==> src/rtl/hazard_stall_ctrl.sv <==
// hazard_stall_ctrl
// -----------------------------------------------------------------------------
// ID/EX hazard controller. It detects load-use hazards between the instruction
// in ID and a load in EX, and inserts BUBBLES bubbles for each one. It registers
// the decoded control bundle into the EX stage and zeroes it for a bubble or a
// flush. It freezes the whole front end while the data memory is busy, and it
// keeps a saturating count of inserted bubble cycles.
//
// Handshake / priority (one rule for the whole block):
//   rst_i > mem_busy_i > flush_i > BUBBLE state > hazard > normal pass-through.
//   mem_busy_i holds every register. pc_write_o and ifid_write_o are the
//   "ready" signals back to the front end: the ID instruction is consumed on
//   an edge only when both are 1.
//
// Ports
//   clk_i, rst_i      clock, synchronous active-high reset
//   ctrl_i, valid_i   decoded control bundle / valid of the ID instruction
//   rs_addr_i         NUM_SRC source addresses, slot k = [k*RA_W +: RA_W]
//   rs_use_i          slot k is really read
//   ex_memread_i      instruction in EX is a load
//   ex_rd_addr_i      destination register of the instruction in EX
//   mem_busy_i        data memory not ready: freeze
//   flush_i           kill the ID instruction and cancel pending bubbles
//   clr_cnt_i         clear the bubble counter
//   ctrl_o, valid_o   registered ID/EX control bundle and valid
//   pc_write_o        PC may update this cycle (comb)
//   ifid_write_o      IF/ID may update this cycle (comb)
//   bubble_o          a bubble is inserted this cycle (comb)
//   bubble_cnt_o      saturating bubble counter
// -----------------------------------------------------------------------------
module hazard_stall_ctrl #(
  parameter int CTRL_W  = 8,
  parameter int NUM_SRC = 2,
  parameter int RA_W    = 5,
  parameter int BUBBLES = 1,
  parameter int CNT_W   = 16
) (
  input  logic                    clk_i,
  input  logic                    rst_i,
  input  logic [CTRL_W-1:0]       ctrl_i,
  input  logic                    valid_i,
  input  logic [NUM_SRC*RA_W-1:0] rs_addr_i,
  input  logic [NUM_SRC-1:0]      rs_use_i,
  input  logic                    ex_memread_i,
  input  logic [RA_W-1:0]         ex_rd_addr_i,
  input  logic                    mem_busy_i,
  input  logic                    flush_i,
  input  logic                    clr_cnt_i,
  output logic [CTRL_W-1:0]       ctrl_o,
  output logic                    valid_o,
  output logic                    pc_write_o,
  output logic                    ifid_write_o,
  output logic                    bubble_o,
  output logic [CNT_W-1:0]        bubble_cnt_o
);

  typedef enum logic {
    ST_RUN    = 1'b0,
    ST_BUBBLE = 1'b1
  } state_t;

  // Bubbles still owed after the first one, which is taken in RUN.
  localparam logic [3:0]       REMAIN_INIT = 4'(BUBBLES - 1);
  localparam logic [CNT_W-1:0] CNT_MAX     = {CNT_W{1'b1}};

  state_t            state_q;
  logic [3:0]        remain_q;
  logic [CTRL_W-1:0] ctrl_q;
  logic              valid_q;
  logic [CNT_W-1:0]  cnt_q;

  logic src_match;
  logic hazard;
  logic in_bubble;
  logic bubble;

  // Compare every used source slot against the destination of the load in EX.
  always_comb begin
    src_match = 1'b0;
    for (int k = 0; k < NUM_SRC; k++) begin
      if (rs_use_i[k] && (rs_addr_i[k*RA_W +: RA_W] == ex_rd_addr_i)) begin
        src_match = 1'b1;
      end
    end
  end

  // x0 is hard-wired to zero, so a load to it never creates a dependency.
  assign hazard    = valid_i && ex_memread_i && (ex_rd_addr_i != '0) && src_match;
  assign in_bubble = (state_q == ST_BUBBLE);

  // Freeze and flush both override bubbles. The BUBBLE state ignores hazard.
  assign bubble       = !mem_busy_i && !flush_i && (in_bubble || hazard);
  assign bubble_o     = bubble;
  assign pc_write_o   = !mem_busy_i && !bubble;
  assign ifid_write_o = !mem_busy_i && !bubble;

  always_ff @(posedge clk_i) begin
    if (rst_i) begin
      state_q  <= ST_RUN;
      remain_q <= '0;
      ctrl_q   <= '0;
      valid_q  <= 1'b0;
      cnt_q    <= '0;
    end else if (!mem_busy_i) begin
      if (flush_i) begin
        state_q  <= ST_RUN;
        remain_q <= '0;
        ctrl_q   <= '0;
        valid_q  <= 1'b0;
      end else if (in_bubble) begin
        ctrl_q   <= '0;
        valid_q  <= 1'b0;
        remain_q <= remain_q - 4'd1;
        if (remain_q == 4'd1) begin
          state_q <= ST_RUN;
        end
      end else if (hazard) begin
        ctrl_q  <= '0;
        valid_q <= 1'b0;
        if (BUBBLES > 1) begin
          state_q  <= ST_BUBBLE;
          remain_q <= REMAIN_INIT;
        end
      end else begin
        ctrl_q  <= ctrl_i;
        valid_q <= valid_i;
      end

      if (clr_cnt_i) begin
        cnt_q <= '0;
      end else if (bubble && (cnt_q != CNT_MAX)) begin
        cnt_q <= cnt_q + CNT_W'(1);
      end
    end
  end

  assign ctrl_o       = ctrl_q;
  assign valid_o      = valid_q;
  assign bubble_cnt_o = cnt_q;

endmodule

==> config.mk <==
export PLATFORM = asap7
export DESIGN_NAME = hazard_stall_ctrl
export DESIGN_NICKNAME = d
export VERILOG_FILES = /design/src/rtl/hazard_stall_ctrl.sv
export SDC_FILE = /design/constraint.sdc
export NUM_CORES = 1
export LEC_CHECK = 0
export ABC_AREA = 1
export BUFFER_PORTS_ARGS = -buffer_cell BUFx2_ASAP7_75t_R
export CAP_MARGIN = 20
export CELL_PAD_IN_SITES_DETAIL_PLACEMENT = 1
export CELL_PAD_IN_SITES_GLOBAL_PLACEMENT = 1
export CORE_MARGIN = 1.5
export CORE_UTILIZATION = 38
export CORNER = TC
export DETAILED_ROUTE_END_ITERATION = 8
export PLACE_DENSITY = 0.76
export SLEW_MARGIN = 10
export SYNTH_ARGS = -nofsm -noshare
export SYNTH_HDL_FRONTEND = slang
export SYNTH_SLANG_ARGS = --single-unit
==> constraint.sdc <==
# times in ps, capacitances in fF
create_clock -name clk_i -period 270 [get_ports clk_i]
set_input_delay 54 -clock clk_i [delete_from_list [all_inputs] [get_ports clk_i]]
set_output_delay 54 -clock clk_i [all_outputs]
set_load 2 [all_outputs]
==> asap7_excerpts/config.mk <==
# From asap7/config.mk (excerpt)
# The design's config.mk overrides what is set with ?=.
export DONT_USE_CELLS          = *x1p*_ASAP7* *xp*_ASAP7*
export DONT_USE_CELLS          += SDF* ICG*
export MIN_ROUTING_LAYER       ?= M2
export MIN_CLK_ROUTING_LAYER   ?= M4
export MAX_ROUTING_LAYER       ?= M7
==> asap7_excerpts/tech.lef <==
# From asap7/lef/asap7_tech_1x_201209.lef (excerpt)
LAYER M2
  TYPE ROUTING ;
  DIRECTION HORIZONTAL ;
  WIDTH 0.018 ;
  PITCH 0.045 0.036 ;
END M2
LAYER M3
  TYPE ROUTING ;
  DIRECTION VERTICAL ;
  PITCH 0.036 ;
  WIDTH 0.018 ;
END M3
LAYER M4
  TYPE ROUTING ;
  DIRECTION HORIZONTAL ;
  PITCH 0.048 ;
  WIDTH 0.024 ;
END M4
LAYER M5
  TYPE ROUTING ;
  DIRECTION VERTICAL ;
  PITCH 0.048 ;
  WIDTH 0.024 ;
END M5
LAYER M6
  TYPE ROUTING ;
  DIRECTION HORIZONTAL ;
  PITCH 0.064 ;
  WIDTH 0.032 ;
END M6
LAYER M7
  TYPE ROUTING ;
  DIRECTION VERTICAL ;
  PITCH 0.064 ;
  WIDTH 0.032 ;
  TYPE ROUTING ;
  DIRECTION VERTICAL ;
END M7
# From asap7/lef/asap7sc7p5t_28_R_1x_220121a.lef (excerpt)
SITE asap7sc7p5t
  CLASS CORE ;
  SIZE 0.054 BY 0.270 ;
END asap7sc7p5t
==> asap7_excerpts/setRC.tcl <==
# From asap7/setRC.tcl (excerpt)
# kohm/um and fF/um, for estimates until the routed wires are extracted.
set_layer_rc -layer M2 -resistance 4.62311E-02 -capacitance 1.84542E-01
set_layer_rc -layer M3 -resistance 3.63251E-02 -capacitance 1.53955E-01
set_layer_rc -layer M4 -resistance 2.03083E-02 -capacitance 1.89434E-01
set_layer_rc -layer M5 -resistance 1.93005E-02 -capacitance 1.71593E-01
set_layer_rc -layer M6 -resistance 1.18619E-02 -capacitance 1.76146E-01
set_layer_rc -layer M7 -resistance 1.25311E-02 -capacitance 1.47030E-01
set_wire_rc -signal -resistance 3.23151E-02 -capacitance 1.73323E-01
set_wire_rc -clock -resistance 5.13971E-02 -capacitance 1.44549E-01
==> asap7_excerpts/cells.lib <==
/* An excerpt, not the whole library; the values are those that the flow read. Cells: for some kinds
   of gate, the type with the most instances after synthesis of run 1. Some cells of the worst setup
   path after synthesis of run 1 are included. Delay tables are given for some arcs of that path,
   cut to the rows and columns near its slews and loads. The other tables are samples, cut to their
   first index points. Units and nominal conditions, the same in each file, are given once. Other
   cells, attributes and tables are omitted. */
/* asap7/lib/NLDM/asap7sc7p5t_AO_RVT_TT_nldm_211120.lib.gz */
library (asap7sc7p5t_AO_RVT_TT_nldm_211120) {
  delay_model : table_lookup;
  capacitive_load_unit (1,ff);
  leakage_power_unit : "1pW";
  time_unit : "1ps";
  voltage_unit : "1V";
  nom_temperature : 25;
  nom_voltage : 0.7;
  operating_conditions (PVT_0P7V_25C) {
    process : 1;
    temperature : 25;
    voltage : 0.7;
  }
  lu_table_template (delay_template_7x7_x1) {
    variable_1 : input_net_transition;
    variable_2 : total_output_net_capacitance;
  }
  cell (AOI21x1_ASAP7_75t_R) {
    area : 0.11664;
    pin (Y) {
      direction : output;
      function : "(!A1 * !B) + (!A2 * !B)";
      max_capacitance : 23.04;
      timing () {
        related_pin : "A2";
        timing_sense : negative_unate;
        timing_type : combinational;
        cell_rise (delay_template_7x7_x1) {
          index_1 ("5, 10, 20");
          index_2 ("0.36, 0.72, 1.44, 2.88, 5.76, 11.52");
          values ( \
            "8.81627, 10.2534, 13.0825, 18.6841, 29.846, 52.1161", \
            "10.205, 11.6247, 14.4887, 20.0967, 31.2791, 53.5571", \
            "12.4691, 14.1163, 17.1697, 22.8172, 33.9947, 56.2696" \
          );
        }
      }
    }
    pin (A1) {
      direction : input;
      capacitance : 1.11252;
    }
    pin (A2) {
      direction : input;
      capacitance : 0.963289;
    }
    pin (B) {
      direction : input;
      capacitance : 1.13437;
    }
  }
}
/* asap7/lib/NLDM/asap7sc7p5t_INVBUF_RVT_TT_nldm_220122.lib.gz */
library (asap7sc7p5t_INVBUF_RVT_TT_nldm_211120) {
  lu_table_template (delay_template_7x7_x1) {
    variable_1 : input_net_transition;
    variable_2 : total_output_net_capacitance;
  }
  cell (BUFx12f_ASAP7_75t_R) {
    area : 0.26244;
    pin (Y) {
      direction : output;
      function : "A";
      max_capacitance : 368.64;
      timing () {
        related_pin : "A";
        timing_sense : positive_unate;
        timing_type : combinational;
        cell_rise (delay_template_7x7_x1) {
          index_1 ("20, 40, 80, 160");
          index_2 ("11.52, 23.04, 46.08");
          values ( \
            "22.7676, 27.2723, 35.6106", \
            "27.7024, 32.2982, 40.6709", \
            "34.5034, 39.1339, 47.5545", \
            "43.5814, 48.4611, 56.9025" \
          );
        }
      }
    }
    pin (A) {
      direction : input;
      capacitance : 2.34288;
    }
  }
  cell (INVx1_ASAP7_75t_R) {
    area : 0.04374;
    leakage_power () {
      value : 51.1588;
    }
    pin (Y) {
      direction : output;
      function : "!A";
      max_capacitance : 46.08;
    }
    pin (A) {
      direction : input;
      capacitance : 0.619928;
    }
  }
  cell (INVx3_ASAP7_75t_R) {
    area : 0.0729;
    pin (Y) {
      direction : output;
      function : "!A";
      max_capacitance : 92.16;
      timing () {
        related_pin : "A";
        timing_sense : negative_unate;
        timing_type : combinational;
        cell_rise (delay_template_7x7_x1) {
          index_1 ("20, 40, 80");
          index_2 ("2.88, 5.76");
          values ( \
            "12.6132, 17.0909", \
            "17.0825, 23.2044", \
            "23.0968, 31.5099" \
          );
        }
      }
    }
    pin (A) {
      direction : input;
      capacitance : 1.76686;
    }
  }
}
/* asap7/lib/NLDM/asap7sc7p5t_SEQ_RVT_TT_nldm_220123.lib */
library (asap7sc7p5t_SEQ_RVT_TT_nldm_220123) {
  lu_table_template (delay_template_7x7) {
    variable_1 : input_net_transition;
    variable_2 : total_output_net_capacitance;
  }
  power_lut_template (passive_power_template_7x1) {
    variable_1 : input_transition_time;
  }
  cell (DFFHQNx1_ASAP7_75t_R) {
    area : 0.2916;
    leakage_power () {
      value : 229.737;
    }
    pin (QN) {
      direction : output;
      function : "IQN";
      max_capacitance : 46.08;
      timing () {
        related_pin : "CLK";
        timing_sense : non_unate;
        timing_type : rising_edge;
        cell_rise (delay_template_7x7) {
          index_1 ("5, 10");
          index_2 ("1.44, 2.88, 5.76");
          values ( \
            "51.7585, 59.6949, 73.0025", \
            "53.4897, 61.4278, 74.7336" \
          );
        }
      }
    }
    pin (CLK) {
      direction : input;
      capacitance : 0.474736;
      internal_power () {
        when : "(!D * !QN)";
        fall_power (passive_power_template_7x1) {
          index_1 ("5, 10, 20");
          values ( \
            "0.573837, 0.570405, 0.564506" \
          );
        }
      }
    }
    pin (D) {
      direction : input;
      capacitance : 0.558822;
    }
    ff (IQN,IQNN) {
      clocked_on : "CLK";
      next_state : "!D";
    }
  }
}
/* asap7/lib/NLDM/asap7sc7p5t_SIMPLE_RVT_TT_nldm_211120.lib.gz */
library (asap7sc7p5t_SIMPLE_RVT_TT_nldm_211120) {
  lu_table_template (delay_template_7x7_x1) {
    variable_1 : input_net_transition;
    variable_2 : total_output_net_capacitance;
  }
  cell (NAND2x2_ASAP7_75t_R) {
    area : 0.1458;
    pin (Y) {
      direction : output;
      function : "(!A) + (!B)";
      max_capacitance : 92.16;
      timing () {
        related_pin : "B";
        timing_sense : negative_unate;
        timing_type : combinational;
        cell_rise (delay_template_7x7_x1) {
          index_1 ("10, 20, 40, 80");
          index_2 ("1.44, 2.88, 5.76");
          values ( \
            "10.295, 13.3457, 19.2224", \
            "13.4508, 16.9193, 22.8014", \
            "17.9853, 22.6464, 30.0821", \
            "24.4276, 30.8978, 40.9095" \
          );
        }
      }
    }
    pin (A) {
      direction : input;
      capacitance : 1.92205;
    }
    pin (B) {
      direction : input;
      capacitance : 2.03952;
    }
  }
  cell (NOR2x1_ASAP7_75t_R) {
    area : 0.08748;
    leakage_power () {
      value : 82.0628;
    }
    pin (Y) {
      direction : output;
      function : "(!A * !B)";
      max_capacitance : 46.08;
    }
    pin (A) {
      direction : input;
      capacitance : 1.00136;
    }
    pin (B) {
      direction : input;
      capacitance : 1.01718;
    }
  }
  cell (NOR2x2_ASAP7_75t_R) {
    area : 0.1458;
    pin (Y) {
      direction : output;
      function : "(!A * !B)";
      max_capacitance : 92.16;
      timing () {
        related_pin : "A";
        timing_sense : negative_unate;
        timing_type : combinational;
        cell_fall (delay_template_7x7_x1) {
          index_1 ("20, 40, 80");
          index_2 ("1.44, 2.88, 5.76, 11.52");
          values ( \
            "13.5865, 16.426, 21.2654, 30.7164", \
            "18.053, 21.9103, 27.9938, 37.7915", \
            "24.284, 29.2631, 37.7358, 50.7992" \
          );
        }
      }
    }
    pin (A) {
      direction : input;
      capacitance : 1.93079;
    }
    pin (B) {
      direction : input;
      capacitance : 2.05083;
    }
  }
}
# --- Yosys cells after proc, flatten, opt, wreduce, memory -nomap -nowiden ---
# Cells that the tools add are included.
op_classes:
  n_eq_ne: 4
  reduce_logical: 18
  n_mux: 15
  n_bitwise: 1
  add_sub_neg: 2
ops:
  columns: ["cell", "n"]
  rows:
  - ["16-bit 2-to-1 mux", 2]
  - ["8-bit 2-to-1 mux", 3]
  - ["16-bit by 1-bit adder with 16-bit output (second input constant)", 1]
  - ["16-bit != test (second input constant)", 1]
  - ["5-bit equality test", 2]
  - ["1-bit logical AND", 9]
  - ["1-bit 2-to-1 mux", 8]
  - ["4-bit 2-to-1 mux", 2]
  - ["5-bit nonzero test", 1]
  - ["4-bit by 1-bit equality test with 1-bit output (second input constant)", 1]
  - ["2-bit AND reduction", 2]
  - ["2-bit nonzero test", 2]
  - ["4-bit by 1-bit subtractor with 4-bit output (second input constant)", 1]
  - ["1-bit logical NOT", 3]
  - ["1-bit logical OR", 1]
  - ["1-bit inverter", 1]
totals:
  out_inout_bits: 28
  input_bits: 32
  word_cells: 45
  ff_bits: 30

# --- Logic depth before layout (Yosys ltp) ---
# Gate-level depths: netlist of run 1.
logic_depth:
  ltp_word: 10
  depth_mapped: 12
  ltp_nobuf: 11

# --- Worst setup path before layout of run 1 ---
# Ideal clock, no wire load.
synth_timing:
  path_type: "reg2reg"
  start: "reg cnt_q[0], in the netlist bubble_cnt_o[0]"
  end: "reg cnt_q[10], in the netlist bubble_cnt_o[10]"
  n_path_buf: 1
  slack_ps: -46.1
  t_arrival_ps: 294.6
  period_less_slack_ps: 316.1
  path_stages_with_launch: 12
  cell_sequence: "DFFHQNx1 NOR2x2 INVx3 NOR3x2 NAND2x2 NOR3x2 NAND3x2 NAND2x1 AOI21x1 BUFx12f NAND2x2 AOI21x1"
synth_via:
  elab_chain_cells: 4
synth_lines:
  columns: ["item", "line_no", "text"]
  rows:
  - ["start, declared", "70", "logic [CNT_W-1:0] cnt_q;"]
  - ["start signal, assigned", "132", "cnt_q <= cnt_q + CNT_W'(1);"]
  - ["branches (longest 4 deep; another with 16-bit by 1-bit adder with 16-bit output)", null, null]
# Parallel ways; which one is timed is not known. The select of a mux whose other input is x is not followed.
# A chain may end at the register's enable or synchronous reset.

# --- Worst setup path in the final report of run 1 ---
layout_timing:
  start: "reg cnt_q[2], in the netlist bubble_cnt_o[2]"
  end: "reg cnt_q[14], in the netlist bubble_cnt_o[14]"
# Same word-level chain as after synthesis.

# --- Cells and area after synthesis of run 1, for the excerpt's cell types ---
synth_cell_usage:
  columns: ["lib_cell", "n", "total_area_um2"]
  rows:
  - ["INVx1", 39, 1.706]
  - ["DFFHQNx1", 30, 8.748]
  - ["NOR2x1", 26, 2.274]
  - ["AOI21x1", 23, 2.683]
  - ["NAND2x2", 13, 1.895]
  - ["NOR2x2", 4, 0.583]
  - ["BUFx12f", 2, 0.525]
  - ["INVx3", 1, 0.073]
  - ["types not in the excerpt (21)", 126, 13.691]
  - ["all cells", 264, 32.178]

# --- Cell delays on the worst setup path before layout of run 1 ---
# Ideal clock, no wire load.
synth_launch:
  path_type: "reg2reg"
  launch_clock_arrival_ps: 0.0
synth_arcs:
  columns: ["lib_cell", "pins", "edges", "input_slew_ps", "load_cap_fF", "cell_delay_ps"]
  rows:
  - ["DFFHQNx1", "CLK -> QN", "rise -> rise", 0.0, 3.47, 60.7]
  - ["NOR2x2", "A -> Y", "rise -> fall", 42.0, 5.69, 28.3]
  - ["INVx3", "A -> Y", "fall -> rise", 31.0, 3.43, 16.1]
  - ["NOR3x2", "C -> Y", "rise -> fall", 18.2, 2.66, 18.6]
  - ["NAND2x2", "B -> Y", "fall -> rise", 26.6, 3.22, 19.6]
  - ["NOR3x2", "A -> Y", "rise -> fall", 24.2, 4.18, 19.8]
  - ["NAND3x2", "A -> Y", "fall -> rise", 29.3, 1.95, 18.7]
  - ["NAND2x1", "B -> Y", "rise -> fall", 24.3, 0.96, 11.8]
  - ["AOI21x1", "A2 -> Y", "fall -> rise", 14.9, 8.28, 42.3]
  - ["BUFx12f", "A -> Y", "rise -> rise", 77.2, 20.38, 37.6]
  - ["NAND2x2", "B -> Y", "rise -> fall", 22.8, 0.96, 9.7]
  - ["AOI21x1", "A2 -> Y", "fall -> rise", 10.9, 0.56, 11.2]
synth_path_end:
  t_arrival_ps: 294.6
  required_ps: 248.5
  slack_ps: -46.1

==> results of run 1 <==
==> final cells by class <==
| type | instances | area, sq um |
|---|---|---|
| fillers | 612 | 39.8 |
| multi-input cells | 179 | 20.5 |
| flip-flops and latches | 30 | 8.75 |
| repair buffers | 90 | 7.93 |
| inverters | 45 | 2.17 |
| well taps | 66 | 1.92 |
| clock buffers | 8 | 0.714 |
==> metal layers <==
layer | wire length (microns) | global-route usage, % | vias up
M7 | 0 | 0 | -
M6 | 0 | 0 | 0
M5 | 23 | 1.51 | 0
M4 | 74 | 3.43 | 31
M3 | 343 | 11.9 | 97
M2 | 265 | 11.6 | 1264
M1 | - | - | 997
==> cells by family after synthesis <==
| logic type | Yosys count | share of synthesized area (%) |
|---|---|---|
| AND/OR/NAND/NOR | 103 | 34.8 |
| AO/OA/AOI/OAI | 66 | 22.6 |
| buffers and inverters | 55 | 10.1 |
| flip-flops | 30 | 27.2 |
| XOR/XNOR | 10 | 5.26 |
==> flip-flops by register name (all words and copies together), names as in the netlist <==
signal,flops
bubble_cnt_o,16
ctrl_o,8
remain_q,4
in_bubble,1
valid_o,1
==> report_power, final <==
group          internal [uW]  total (uW)  switching, uW
Sequential               133         135           1.81
Combinational           26.8        58.8           31.9
Clock                   38.9        86.2           47.3
==> layout by cell type, fill, tap and decap left out, drive strengths merged <==
master / netlist / routed
BUF: 10 / 98
INV: 45 / 45
NAND2: 34 / 34
DFFHQN: 30 / 30
NOR2: 30 / 30
AOI21: 23 / 23
OAI21: 18 / 18
AO21: 15 / 15
AND3: 14 / 14
AND2: 12 / 12
NAND3: 7 / 7
XNOR2: 6 / 6
OA21: 6 / 6
XOR2: 4 / 4
NOR3: 4 / 4
OA211: 2 / 2
AOI22: 1 / 1
OR4: 1 / 1
AOI211: 1 / 1
OR3: 1 / 1
==> final timing paths <==
path | startpoint | endpoint | slack [ps]
worst min-delay path | rst_i | bubble_cnt_o[2] | 24
worst max register to register | bubble_cnt_o[2] | bubble_cnt_o[14] | -19
worst min register to register | bubble_cnt_o[15] | bubble_cnt_o[15] | 53
worst max-delay path | bubble_cnt_o[2] | bubble_cnt_o[14] | -19
==> through the flow <==
stage / instance area (sq um) / TNS (ps) / setup slack (ps)
after floorplan: 32.2 / -570 / -46.1
after global placement: 40.0 / -324 / -21.9
after detailed placement: 40.0 / -354 / -24.0
after CTS: 41.2 / -307 / -20.7
after global routing: 42.0 / -564 / -37.8
final: 42.0 / -267 / -19.0
==> repair_timing <==
| action | in CTS | in global routing |
|---|---|---|
| resized for setup | 10 | 27 |
| pin swaps | 12 | 23 |
| setup buffers | 2 | 2 |
| endpoints found under the setup margin | 19 | 18 |
==> metrics.md, run 1 <==
| Metric | Value |
|---|---|
| DR pass1 iterations | `4` |
| Leak pwr | `0.0400 uW` |
| Clock Latency Late Sink | `51 ps` |
| RD Place Congestion | `0.533` |
| Mean routed wirelength per cell | `1.69 microns` |
| Async S/R FF share, synth | `0%` |
| H-tree depth | `2` |
| Crit-path leading delay family | `simple AND/OR/NAND/NOR gates` |
| Initial Utilization | `39.3%` |
| Crit-path slowest cell | `DFFHQNx1` |
| Critical path class | `reg -> reg` |
| Data required, critical path | `307 ps` |
| Nets@finish | `383` |
| Final setup margin | `-19.0 ps` |
| Syn nets | `296` |
| F_max | `3.46 GHz` |
| Worst Setup End Kind | `register` |
| Yosys cell types | `29` |
| Die Span X | `12.2 microns` |
| DP HPWL | `566 microns` |
| Pin count of the biggest net entering global routing | `21` |
| Reg2Reg Depth | `11` |
| Most frequent cell after synthesis | `INVx1` |
| Critical Path AT | `326 ps` |
| Power per cell area | `6670 mW/mm^2` |
| Area of the core | `81.8 sq um` |
| Commonest cells in the netlist | `39 x INVx1, 30 x DFFHQNx1, 26 x NOR2x1, 23 x AOI21x1, 21 x NAND2x1` |
| GRT Total Usage | `5.85%` |
| Worst-path maximum fanout | `8` |
| Mapped Cells | `264` |
| CP most frequent cell | `NAND2x2` |
| Dpl cells | `407` |
| Area Growth Syn to Fin | `30.5%` |
| Vias in the first global route | `2,465` |
| IO Pins | `60` |
| Root buf cell | `BUFx2` |
| Total power | `280 uW` |
| Overflow after GRT | `0` |
| Antenna cell count | `0` |
| CP bufs+invs | `1` |
| Chip height | `12.2 microns` |
| Post-synth top area share | `27.2%` |
| Die area | `149 sq um` |
| CP Depth | `11` |
| Share of cells above drive strength 1 | `44.3%` |
| Util after Layout | `51.4%` |
| Vias | `2,389` |
| CTS Sinks | `30` |
| Site Rows | `33` |
| MaxCap Viol Count | `0` |
| Slew margin rel. | `74.5%` |
| Final min period | `289 ps` |
| Startpoint Class | `register` |
| Post-synthesis sequential area ratio | `27.2%` |
| DRC | `0` |
| Num CTS Buffers | `5` |
| Avg Synthesized Cell Area | `0.122 sq um` |
| Initial DRC count | `20` |
| Synthesis-stage register bit count | `30` |
| Vias/cell | `5.72` |
| Slew Limit Fails | `0` |
| Period utilization | `107%` |
| Port Buf Inserts | `59` |
| Crit-path max cell delay | `67 ps` |
| Detail Route Antenna Nets | `0` |
| Final hold vios | `0` |
| Clk_skew | `4.92 ps` |
| RSZ-0062 raised after global routing | `true` |
| Hold Crit Depth | `2` |
| Least-Margin Pin Slew | `81.5 ps` |
| First-pass GRT wire length | `1150 microns` |
| Post-Syn Area | `32.2 sq um` |
| CTS tree | `built` |
| Hold Worst Slack | `24.0 ps` |
| Yosys Warn Count | `1` |
| Worst min path class | `in -> reg` |
| Clock Pin Slew Worst Setup and Hold Paths | `30 ps` |
| Hold Buf Count CTS | `0` |
| Finished Layout Cells | `418` |
| Outcome | `complete, but fails checks` |
| Clk buf depth | `2` |
| Area leader, netlist | `DFFHQNx1` |
| Drt total wl | `705 microns` |
| CP Cell Sequence | `NOR2x2 -> NAND2x2 -> NOR3x2 -> NAND2x2 -> NOR3x2 -> NAND3x2 -> NAND2x1 -> AOI21x1 -> BUFx6f -> NAND2x2 -> AOI21x1` |
| Setup violators final | `16` |
| Failing checks | `negative setup slack` |
| Peak VDD IR | `0.00180 V` |
| Primary FF master, synth | `DFFHQNx1` |
| Main area contributors after synthesis | `DFFHQNx1 27%, AOI21x1 8.3%, NOR2x1 7.1%` |
(Power assumes the default switching activity.)
==> run 2, diff against run 1 <==
- BUFFER_PORTS_ARGS: -buffer_cell BUFx2_ASAP7_75t_R -> -buffer_cell BUFx4_ASAP7_75t_R
==> metrics.md, run 2 (synthesis results as in run 1) <==
| Metric | Value |
|---|---|
| Num CTS Buffers | `5` |
| R2r setup slk | `-20 ps` |
| Design area | `44.9 sq um` |
| Root buf cell | `BUFx2` |
| Failing checks | `negative setup slack` |
| Reg2Reg Depth | `11` |
| Initial DRC count | `28` |
| Critical hold path startpoint | `flush_i` |
| Setup violators final | `16` |
| Die Span X | `12.2 microns` |
| Slew margin rel. | `75.3%` |
| Max reg flops | `16` |
| Site Rows | `33` |
| Vias | `2,393` |
| GRT Total Usage | `6.08%` |
| Clk_skew | `5.34 ps` |
| Slew Limit Fails | `0` |
| Share of cells above drive strength 1 | `44.9%` |
| M4 wire len | `77 microns` |
| Die area | `149 sq um` |
| CTS tree | `built` |
| Clock Pin Slew Worst Setup and Hold Paths | `37 ps` |
| Period utilization | `107%` |
| MaxCap Viol Count | `0` |
| Initial Utilization | `39.3%` |
| Area Growth Syn to Fin | `39.4%` |
| Chip height | `12.2 microns` |
| Hold Buf Count CTS | `0` |
| CP bufs+invs | `1` |
| Dpl ws | `-27.9 ps` |
| CP most frequent cell | `NAND2x2` |
| Vias in the first global route | `2,512` |
| Overflow after GRT | `0` |
| Commonest non-fill, non-tap cell in the layout | `BUFx4` |
| Nets@finish | `385` |
| Pin count of the biggest net entering global routing | `21` |
| Leak pwr | `0.0466 uW` |
| DR pass1 iterations | `2` |
| Mean routed wirelength per cell | `1.70 microns` |
| Power per cell area | `7760 mW/mm^2` |
| Hold worst-path end | `remain_q[3]` |
| Port Buf Inserts | `59` |
| Critical Path AT | `329 ps` |
| DRC | `0` |
| Peak VDD IR | `0.00277 V` |
| Worst r2r src | `bubble_cnt_o[3]` |
| Crit-path max cell delay | `67 ps` |
| IO Pins | `60` |
| Area of the core | `81.8 sq um` |
| Clock Latency Late Sink | `54 ps` |
| Startpoint Class | `register` |
| Antenna cell count | `0` |
| Crit-path slowest cell | `DFFHQNx1` |
| Least-Margin Pin Slew | `79.0 ps` |
| Final setup margin | `-19.9 ps` |
| M2 Wirelength | `274 microns` |
| RSZ-0062 raised after global routing | `true` |
| H-tree depth | `2` |
| Drt total wl | `712 microns` |
| Crit-path leading delay family | `simple AND/OR/NAND/NOR gates` |
| Final hold vios | `0` |
| FF-to-FF End | `bubble_cnt_o[12]` |
| Vias/cell | `5.70` |
| Worst min path class | `in -> reg` |
| Commonest non-fill, non-tap cells in the layout | `40 x BUFx4, 35 x INVx1, 30 x DFFHQNx1` |
| First-pass GRT wire length | `1190 microns` |
| Cell Area, Placed | `41.6 sq um` |
| CTS Sinks | `30` |
| Final min period | `290 ps` |
| Worst-path maximum fanout | `8` |
| Data required, critical path | `310 ps` |
| Critical path class | `reg -> reg` |
| Hold Crit Depth | `3` |
| F_max | `3.45 GHz` |
| Outcome | `complete, but fails checks` |
| DP HPWL | `565 microns` |
| Detail Route M3 WL | `332 microns` |
| Total power | `348 uW` |
| Worst Setup End Kind | `register` |
| Fillers | `584` |
| RD Place Congestion | `0.517` |
| Detail Route Antenna Nets | `0` |
| Hold Worst Slack | `29.4 ps` |
| Clk buf depth | `2` |
| CP Cell Sequence | `NOR2x2 -> NAND2x2 -> NOR3x2 -> NAND2x2 -> NOR3x2 -> NAND3x2 -> NAND2x1 -> AOI21x1 -> BUFx6f -> NAND2x2 -> AOI21x1` |
-- run 2: cell count changes in the layout (fill, tap and decap cells not counted), sizes merged --
cell	change
INV	+1
BUF	+1
-- run 2: worst max-delay path by stage --
stage | startpoint | end | slack, ps | cells past startpoint
2_1_floorplan | bubble_cnt_o[0] | bubble_cnt_o[10] | -46 | 11
3_3_place_gp | rs_addr_i[8] | bubble_cnt_o[11] | -24 | 13
3_5_place_dp | rs_addr_i[8] | bubble_cnt_o[12] | -28 | 13
4_1_cts | bubble_cnt_o[3] | bubble_cnt_o[9] | -20 | 11
5_1_grt | bubble_cnt_o[3] | bubble_cnt_o[12] | -31 | 11
6_report | bubble_cnt_o[3] | bubble_cnt_o[12] | -20 | 11
-- run 2: stage by stage --
step	instances	utilization (%)	TNS [ps]
floorplan	264	-	-570
global placement	406	50.8	-399
detailed placement	406	50.8	-483
CTS	419	53.9	-286
global route	420	54.8	-475
finish	420	54.8	-276
-- run 2: worst reg2reg max path, stage by stage, from the launching register on --
cell and delay (ps):
DFFHQNx1 67, NOR2x2 22, NAND2x2 20, NOR3x2 17, NAND2x2 20, NOR3x2 19
NAND3x2 19, NAND2x1 12, AOI21x1 20, BUFx6f 32, NAND2x2 16, AOI21x1 12
-- run 2: final cells by class --
cell class                      instances  area, sq um  area share [%]
Clock buffer                            7         1.24            2.76
Clock inverter                          1       0.0729           0.162
Inverter                               45         2.19            4.87
Multi-Input combinational cell        179         20.5            45.6
Sequential cell                        30         8.75            19.5
Tap cell                               66         1.92            4.29
Timing Repair Buffer                   92         10.2            22.8
-- run 2: where the power goes --
group / total, uW / leakage (uW) / switching (uW) / internal [uW]
clock: 148 / 0.00185 / 54.5 / 93.6
combinational: 64.7 / 0.0382 / 31.8 / 32.9
sequential: 135 / 0.00660 / 1.82 / 133
-- run 2: metal layers --
metal	up-vias	GRT usage, %	part of all wire (%)
M1	1000	-	-
M2	1261	12.4	38
M3	109	11.9	47
M4	23	3.70	11
M5	0	1.78	3.8
M6	0	0	0
M7	-	0	0
-- run 2: repair_timing --
item                       CTS  global route
setup endpoints to repair   19            19
setup buffers                5             1
cloned                       0             0
pin swaps                   24            19
gates resized for setup     29            14
